$ cat src/rtl/hu_audiodec_load_dma32.sv
// ---------------------------------------------------------------------------
// hu_audiodec_load_dma32
//
// Input-load stage for the audio-decoder core. It starts on conf_done and
// reads cfg_in_words 32-bit words, beginning at word index cfg_in_offset, over
// the ESP DMA read interface. Reads are split into bursts of at most
// BURST_MAX words. The words are buffered in a local first-word-fall-through
// FIFO and handed to the decoder core on a valid/ready stream. load_done
// pulses for one cycle once every word has been delivered.
//
// Ports
//   clk, rst                   clock (rising edge), asynchronous active-low reset
//   conf_done                  one-cycle start pulse, qualifies cfg_in_*
//   cfg_in_offset/words        first word index / number of words to load
//   dma_read_ctrl_*            burst request (index, length, size=32-bit)
//   dma_read_chnl_*            read data beats
//   out_valid/ready/data       word stream to the decoder core
//   load_done                  one-cycle pulse, whole job delivered
//   debug                      {26'd0, err_restart, 2'd0, state[2:0]}
// ---------------------------------------------------------------------------
module hu_audiodec_load_dma32 #(
  parameter int BURST_MAX  = 16,
  parameter int FIFO_DEPTH = 32
) (
  input  logic        clk,
  input  logic        rst,
  input  logic        conf_done,
  input  logic [31:0] cfg_in_offset,
  input  logic [31:0] cfg_in_words,
  output logic        dma_read_ctrl_valid,
  input  logic        dma_read_ctrl_ready,
  output logic [31:0] dma_read_ctrl_data_index,
  output logic [31:0] dma_read_ctrl_data_length,
  output logic [2:0]  dma_read_ctrl_data_size,
  input  logic        dma_read_chnl_valid,
  output logic        dma_read_chnl_ready,
  input  logic [31:0] dma_read_chnl_data,
  output logic        out_valid,
  input  logic        out_ready,
  output logic [31:0] out_data,
  output logic        load_done,
  output logic [31:0] debug
);

  localparam int AW = (FIFO_DEPTH > 1) ? $clog2(FIFO_DEPTH) : 1;
  localparam int CW = $clog2(FIFO_DEPTH) + 1;
  localparam logic [31:0]   BURST_W  = 32'(BURST_MAX);
  localparam logic [31:0]   DEPTH_W  = 32'(FIFO_DEPTH);
  localparam logic [CW-1:0] FULL_CNT = CW'(FIFO_DEPTH);
  localparam logic [AW-1:0] LAST_PTR = AW'(FIFO_DEPTH - 1);

  typedef enum logic [2:0] {
    IDLE  = 3'd0,
    REQ   = 3'd1,
    XFER  = 3'd2,
    DRAIN = 3'd3,
    DONE  = 3'd4
  } state_t;

  state_t        state, next_state;
  logic [31:0]   offset_q, words_q;
  logic [31:0]   req_cnt, rcv_cnt, out_cnt, beats_left;
  logic          err_restart;
  logic          load_done_q;

  logic [31:0]   fifo_mem [FIFO_DEPTH];
  logic [AW-1:0] wr_ptr, rd_ptr;
  logic [CW-1:0] fifo_cnt;

  logic [31:0]   remaining, burst, free_slots;
  logic          fifo_full, fifo_empty, stream_active;
  logic          push, pop, req_fire;

  assign remaining  = words_q - req_cnt;
  assign burst      = (remaining < BURST_W) ? remaining : BURST_W;
  assign free_slots = DEPTH_W - 32'(fifo_cnt);
  assign fifo_full  = (fifo_cnt == FULL_CNT);
  assign fifo_empty = (fifo_cnt == '0);

  // The stream side keeps running while requests and beats are in flight,
  // so the decoder can start consuming as soon as the first word lands.
  assign stream_active = (state == REQ) || (state == XFER) || (state == DRAIN);

  assign push     = dma_read_chnl_valid && dma_read_chnl_ready;
  assign pop      = out_valid && out_ready;
  assign req_fire = dma_read_ctrl_valid && dma_read_ctrl_ready;

  assign out_valid = stream_active && !fifo_empty;
  assign out_data  = out_valid ? fifo_mem[rd_ptr] : 32'd0;

  assign dma_read_ctrl_data_size = 3'b010;
  assign load_done = load_done_q;
  assign debug     = {26'd0, err_restart, 2'd0, state};

  // State register.
  always_ff @(posedge clk or negedge rst) begin
    if (!rst) begin
      state <= IDLE;
    end else begin
      state <= next_state;
    end
  end

  // Next-state and handshake outputs. A request is only raised once the
  // whole burst fits in the FIFO, so an accepted burst can never stall the
  // DMA channel. Nothing in REQ pushes into the FIFO, so free space only grows
  // there and valid/index/length stay stable until the request is taken.
  always_comb begin
    next_state                = state;
    dma_read_ctrl_valid       = 1'b0;
    dma_read_ctrl_data_index  = 32'd0;
    dma_read_ctrl_data_length = 32'd0;
    dma_read_chnl_ready       = 1'b0;
    case (state)
      IDLE: begin
        if (conf_done) begin
          next_state = (cfg_in_words == 32'd0) ? DONE : REQ;
        end
      end
      REQ: begin
        dma_read_ctrl_data_index  = offset_q + req_cnt;
        dma_read_ctrl_data_length = burst;
        dma_read_ctrl_valid       = (free_slots >= burst);
        if (dma_read_ctrl_valid && dma_read_ctrl_ready) begin
          next_state = XFER;
        end
      end
      XFER: begin
        dma_read_chnl_ready = !fifo_full;
        if (push && (beats_left == 32'd1)) begin
          next_state = (req_cnt < words_q) ? REQ : DRAIN;
        end
      end
      DRAIN: begin
        if ((out_cnt == words_q) && (rcv_cnt == words_q)) begin
          next_state = DONE;
        end
      end
      DONE: begin
        next_state = IDLE;
      end
      default: begin
        next_state = IDLE;
      end
    endcase
  end

  // Job bookkeeping. A conf_done arriving mid-job is dropped, but it leaves
  // a sticky flag behind so firmware can see that it lost a start request.
  always_ff @(posedge clk or negedge rst) begin
    if (!rst) begin
      offset_q    <= 32'd0;
      words_q     <= 32'd0;
      req_cnt     <= 32'd0;
      rcv_cnt     <= 32'd0;
      out_cnt     <= 32'd0;
      beats_left  <= 32'd0;
      err_restart <= 1'b0;
      load_done_q <= 1'b0;
    end else begin
      load_done_q <= (state == DONE);
      if (conf_done) begin
        if (state == IDLE) begin
          offset_q <= cfg_in_offset;
          words_q  <= cfg_in_words;
          req_cnt  <= 32'd0;
          rcv_cnt  <= 32'd0;
          out_cnt  <= 32'd0;
        end else begin
          err_restart <= 1'b1;
        end
      end
      if (req_fire) begin
        req_cnt    <= req_cnt + burst;
        beats_left <= burst;
      end
      if (push) begin
        rcv_cnt    <= rcv_cnt + 32'd1;
        beats_left <= beats_left - 32'd1;
      end
      if (pop) begin
        out_cnt <= out_cnt + 32'd1;
      end
    end
  end

  // FIFO storage has no reset; the pointers and count below define
  // which entries are meaningful.
  always_ff @(posedge clk) begin
    if (push) begin
      fifo_mem[wr_ptr] <= dma_read_chnl_data;
    end
  end

  // FIFO pointers and occupancy. A simultaneous push and pop leaves the
  // count unchanged. Push is never offered while full.
  always_ff @(posedge clk or negedge rst) begin
    if (!rst) begin
      wr_ptr   <= '0;
      rd_ptr   <= '0;
      fifo_cnt <= '0;
    end else begin
      if (push) begin
        wr_ptr <= (wr_ptr == LAST_PTR) ? '0 : wr_ptr + AW'(1);
      end
      if (pop) begin
        rd_ptr <= (rd_ptr == LAST_PTR) ? '0 : rd_ptr + AW'(1);
      end
      case ({push, pop})
        2'b10:   fifo_cnt <= fifo_cnt + CW'(1);
        2'b01:   fifo_cnt <= fifo_cnt - CW'(1);
        default: fifo_cnt <= fifo_cnt;
      endcase
    end
  end

endmodule

$ cat config.mk
export PLATFORM = ihp-sg13g2
export DESIGN_NAME = hu_audiodec_load_dma32
export DESIGN_NICKNAME = d
export VERILOG_FILES = /design/src/rtl/hu_audiodec_load_dma32.sv
export SDC_FILE = /design/constraint.sdc
export NUM_CORES = 2
export LEC_CHECK = 0
export ABC_AREA = 1
export BUFFER_PORTS_ARGS = -buffer_cell sg13g2_buf_4
export CAP_MARGIN = 10
export CORE_ASPECT_RATIO = 0.75
export CORE_MARGIN = 17
export CORE_UTILIZATION = 55
export DETAILED_ROUTE_END_ITERATION = 7
export GPL_TIMING_DRIVEN = 1
export PLACE_DENSITY = 0.81
export SETUP_SLACK_MARGIN = 0.1
export SYNTH_ARGS = -nofsm -noshare
export SYNTH_HDL_FRONTEND = slang
export SYNTH_SLANG_ARGS = --single-unit
$ cat constraint.sdc
create_clock -name clk -period 3.65 [get_ports clk]
set_input_delay 0.73 -clock clk [delete_from_list [all_inputs] [get_ports clk]]
set_output_delay 0.73 -clock clk [all_outputs]
set_load 0.05 [all_outputs]
# == Word-level counts from Yosys, hierarchy flattened ==
# Memories as Yosys holds them, arrays and structs flattened.
# Cells that the tools add are included.
# classes
n_addsub,11
n_lt_le_gt_ge,3
eq_ne,16
n_mux,25
bitwise_logic,1
n_reduce_logical,28
# ops
op,count
$mux W32,11
$add A32 B1 Y32 const B,2
$add A32 B32 Y32,2
$eq A32 B32 Y1,2
$eq A32 B1 Y1 const B,1
$ge A32 B32 Y1,1
$logic_not A32 Y1,1
$lt A32 B32 Y1,1
$lt A32 B5 Y1 const B,1
$sub A32 B1 Y32 const B,1
$sub A32 B32 Y32,1
$reduce_bool A2 Y1,8
$mux W3,5
$pmux W3 S4,1
$pmux W6 S2,1
$add A5 B1 Y5 const B,2
$eq A5 B5 Y1 const B,2
$mux W5,2
$reduce_and A2 Y1,5
$logic_and A1 B1 Y1,7
$sub A6 B6 Y7 const A,1
$add A6 B1 Y6 const B,1
$eq A3 B2 Y1 const B,2
$eq A6 B6 Y1 const B,1
15 further kinds,22
# word_totals
register_bits,213
ram_bits,1024
in_bits,102
wordCells,97
n_memories,1
# mem_list
memory,depth,width,rd,rd_clocked_by_memory_dff,wr,line_no,rtl
fifo_mem,32,32,1,0,1,66,logic [31:0] fifo_mem [FIFO_DEPTH];

# == Longest topological paths before layout ==
# depth
depth_word,8
depth_mapped,51
mapped_depth_nobuf,47

# == Least setup slack after synthesis ==
# Ideal clock, no wire load.
# synth_path
path_kind,reg2out
from,reg req_cnt[1]
to,out dma_read_ctrl_data_index[30]
arrival_ps,3102
required_time_ps,2920
setup_slack_ps,-182
stages_incl_launch_ff,38
path_buffers,1
cell_sequence,dfrbpq_1 -> buf_16 -> xor2_1 -> nand2_2 -> o21ai_1 -> o21ai_1 -> a21oi_2 -> o21ai_1 -> a21oi_2 -> nand2b_2 -> nand3_1 -> and2_1 -> nand2_2 -> nand3_1 -> nand3_1 -> nand3_1 -> nand2_1 -> inv_1 -> [... 2 more ...] -> nand3b_1 -> nand2b_2 -> nand3b_1 -> nand2b_2 -> nand3_1 -> nand2b_2 -> nand3_1 -> nand2b_2 -> nand3_1 -> nand2b_2 -> nand3_1 -> nand2_2 -> nand3_1 -> nand2_2 -> nand3_1 -> nand2_1 -> a21oi_1 -> nor2_1
# synth_via
elab_chain_len,2
# synth_rtl
item,line_no,rtl
from (decl),62,"logic [31:0] req_cnt, rcv_cnt, out_cnt, beats_left;"
from (signal assigned),174,req_cnt <= req_cnt + burst;
$add A32 B32 Y32,121,dma_read_ctrl_data_index = offset_q + req_cnt;
$mux W32,114,case (state)
to (decl),32,"output logic [31:0] dma_read_ctrl_data_index,"
# No other way between the ends.

# == Worst setup path in the final report ==
# layout_path
from,reg req_cnt[1]
to,out dma_read_ctrl_data_index[19]
# Same word-level chain as after synthesis.

==> results.py <==
metrics = {
    "outcome": {
        "outcome": "finished, violations left",
        "violations": "max-fanout violations, negative setup slack",
    },
    "global_routing": {
        "antenna_found_initial": 0,
        "grt_overflow": 0,
        "track_usage_pct": 14.4,
        "grt_max_degree": 17,
        "grt_pass1_vias": 56600,
        "grt_pass1_wl_um": 412000,
    },
    "sta": {
        "hold_violations": 0,
        "fin_crit_ns": 4.95,
        "setup_viol": 94,
        "drv_fanout": 1,
        "fin_crit_sh_pct": 136,
        "max_freq_ghz": 0.202,
        "max_slew_margin_pct": 73.8,
        "report.final.slew_viol_count": 0,
        "layout_setup_ws_ns": -1.30,
        "grt_setup_unrepaired": "yes",
        "clock_skew_ns": 0.0127,
        "tightest_slew_ns": 0.656,
    },
    "synth": {
        "syn_area_per_cell_sq_um": 15.5,
        "synth_seq_cells": 1237,
        "ys.flop_type": "dfrbpq_1",
        "yosysWarningCount": 1,
        "ys_seq_area_share_pct": 53.8,
        "ys_types": 37,
        "yosys-top-cells-area": "dfrbpq_1 54%, o21ai_1 9.5%, nand2_1 9.3%",
        "synth_largest_area_cell": "dfrbpq_1",
        "synthCells": 7253,
        "synth_most_common_cell": "nand2_1",
        "synth_comb_area_leader": "simple AND/OR/NAND/NOR gates",
        "synth-simple-area-share_pct": 22.5,
        "synthXorXnorAreaFrac_pct": 0.993,
        "synth_compound_area_share_pct": 15.1,
        "yosys.area.top_type_share_pct": 53.8,
        "synth.area.mux_share_pct": 0.548,
        "syn_area_sq_um": 113000,
        "ys_top_cells_by_count": "1440 x nand2_1, 1237 x dfrbpq_1, 1182 x o21ai_1",
    },
    "routing": {
        "ant_nets": 0,
        "wl_metal4_um": 23100,
        "first_pass_iters": 5,
        "drc": 0,
        "metal2_length_um": 130000,
        "vias": 58700,
        "avgRoutedWirePerCell_um": 29.9,
        "drt-initial-drc-count": 4382,
        "metal3_length_um": 126000,
        "wirelength_um": 280000,
        "vias_per_cell": 6.28,
    },
    "pwr": {
        "p_leak_nw": 4990,
        "power_mw": 38.8,
        "irDropWorstVdd_mv": 19.6,
        "power_density_nw_per_um2": 281,
    },
    "worst_setup_path": {
        "cp-end-kind": "output pin",
        "cp_slowest_cell": "dfrbpq_2",
        "critPathMaxFanout": 2,
        "crit_path_frequent_cell": "buf_1",
        "slowest_delay_ns": 0.19,
        "crit_type": "flop to output pin",
        "worstSetupStartpointType": "flop",
        "critPathRequiredTime_ns": 2.92,
        "cp.arrival_ns": 4.22,
    },
    "clocking": {
        "clock-sinks": 1237,
        "cts.clk_slew.worst_paths_ns": 0.03,
        "cts_buffers": 204,
        "htreeDepth": 5,
        "cts_hold_buf": 0,
        "cts_tree": "done",
        "clockRootBuffer": "buf_16",
        "cts_buffer_depth": 4,
        "clock_latency_ns": 0.43,
    },
    "floorplanning": {
        "die_w_um": 556,
        "core_area_sq_um": 203000,
        "num_tap_cells": 0,
        "rows": 103,
        "initial_core_util_pct": 55.4,
        "die_area_sq_um": 237000,
        "die_h_um": 426,
        "ios": 237,
    },
    "placement": {
        "gp_congestion": 0.520,
        "placed_area_sq_um": 125000,
        "dp_hpwl_um": 203000,
        "port_buffers": 178,
    },
    "final_layout": {
        "area_growth_pct": 22.6,
        "n_antenna_cell": 0,
        "utilization_pct": 68.0,
        "drive_gt1_share_pct": 9.14,
        "final_nets": 9453,
        "finalInstanceArea_sq_um": 138000,
    },
    "job": {
        "drv_cap": 0,
    },
    "worst_hold_path": {
        "holdCritPathClass": "flop to flop",
    },
}
[power by group]
part           switching (mW)  total, mW  internal (mW)
Clock                    4.24       12.6           8.35
Combinational            5.41       7.72           2.31
Sequential             0.0970       18.5           18.4
Total                    9.75       38.8           29.0
[metal layers]
layer	up-vias	track usage, %	share of wire, %
Metal1	28200	-	-
Metal5	-	0.178	0.58
Metal3	3186	24.1	45
Metal2	27200	33.2	46
Metal4	109	1.16	8.2
[kinds of logic (layout without fill, tap and decap cells)]
| group | count (synthesis) | count (layout) |
|---|---|---|
| xor gates and xnor gates | 77 | 77 |
| DFF | 1237 | 1237 |
| and+or+nand+nor | 3069 | 3069 |
| other | 2 | 1082 |
| muxes | 34 | 34 |
| AOI/OAI and AO/OA | 1788 | 1788 |
| buffers and inverters | 1046 | 2068 |
[stage by stage]
step           setup TNS [ns]  setup slack (ns)  hold WS (ns)  instances
6_report               -54.55             -1.30         0.283       9355
3_5_place_dp           -19.23            -0.353         0.279       8863
2_1_floorplan          -0.106           -0.0738         0.263       8333
5_1_grt                -84.89             -1.61         0.292       9355
3_3_place_gp           -11.75            -0.257         0.275       8863
4_1_cts                -23.70            -0.821         0.286       9292
[flip-flops by register name (all words and copies together) (netlist names)]
name / flops
beats_left: 32
err_restart: 1
fifo_cnt: 6
fifo_mem: 1024
load_done: 1
offset_q: 32
out_cnt: 32
rcv_cnt: 32
rd_ptr: 5
req_cnt: 32
state: 3
words_q: 32
wr_ptr: 5
[area by class of cell]
type	count	area, sq um
clock buffers	210	9500
fillers	9345	65100
inverters	337	1990
multi-input cells	4968	44500
flip-flops and latches	1237	60600
tie cells	1082	7850
repair buffers	1521	13500
[worst paths after layout]
kind / slack [ns] / to / startpoint / depth (start not counted)
setup / recovery: -1.30 / dma_read_ctrl_data_index[19] / req_cnt[1]$_DFFE_PN0P_ / 42
min in group asynchronous: 0.55 / offset_q[5]$_DFFE_PN0P_ / rst / 1
hold / removal: 0.28 / fifo_mem[29][3]$_DFFE_PP_ / fifo_mem[29][3]$_DFFE_PP_ / 2
max in group asynchronous: 2.01 / req_cnt[7]$_DFFE_PN0P_ / rst / 5
hold reg to reg: 0.28 / fifo_mem[29][3]$_DFFE_PP_ / fifo_mem[29][3]$_DFFE_PP_ / 2
setup reg to reg: -0.59 / req_cnt[11]$_DFFE_PN0P_ / words_q[2]$_DFFE_PN0P_ / 43
[critical path: cells and delay by family (launching register included)]
family,cells,cell delay (ns)
simple gates,17,1.40
xor+xnor,1,0.16
compound gates,6,0.65
buf+inv,18,1.40
flops,1,0.19
[layout by cell type (no fill, tap or decap), types with 8 or more instances in the layout]
cell / netlist / final
inv_2: 24 / 28
nor2_1: 278 / 243
nand4_1: 27 / 27
inv_4: 9 / 8
buf_1: 645 / 1172
tielo: 1 / 57
buf_16: 5 / 220
a21oi_1: 347 / 332
buf_2: 13 / 134
nor2_2: 24 / 59
a21o_1: 28 / 28
dfrbpq_2: 0 / 13
buf_4: 16 / 164
and2_1: 20 / 18
nand3_1: 550 / 550
tiehi: 1 / 1025
dfrbpq_1: 1237 / 1224
and3_1: 26 / 26
a221oi_1: 82 / 82
xor2_1: 16 / 16
nor2b_1: 54 / 49
nand2_1: 1440 / 1395
xnor2_1: 61 / 61
nand2b_1: 462 / 462
nand2_2: 69 / 114
nor3_2: 8 / 18
inv_1: 302 / 296
a22oi_1: 146 / 146
nor2b_2: 9 / 14
o21ai_1: 1182 / 1182
nand2b_2: 17 / 17
nor4_1: 23 / 23
a21oi_2: 3 / 18
nor3_1: 55 / 45
buf_8: 30 / 41
mux2_1: 34 / 34
[repair_timing]
item,CTS,global route
endpoints found under the setup margin,108,129
setup buffers,219,63
pin swaps,27,56
gates resized for setup,81,197
(Power assumes the default switching activity.)
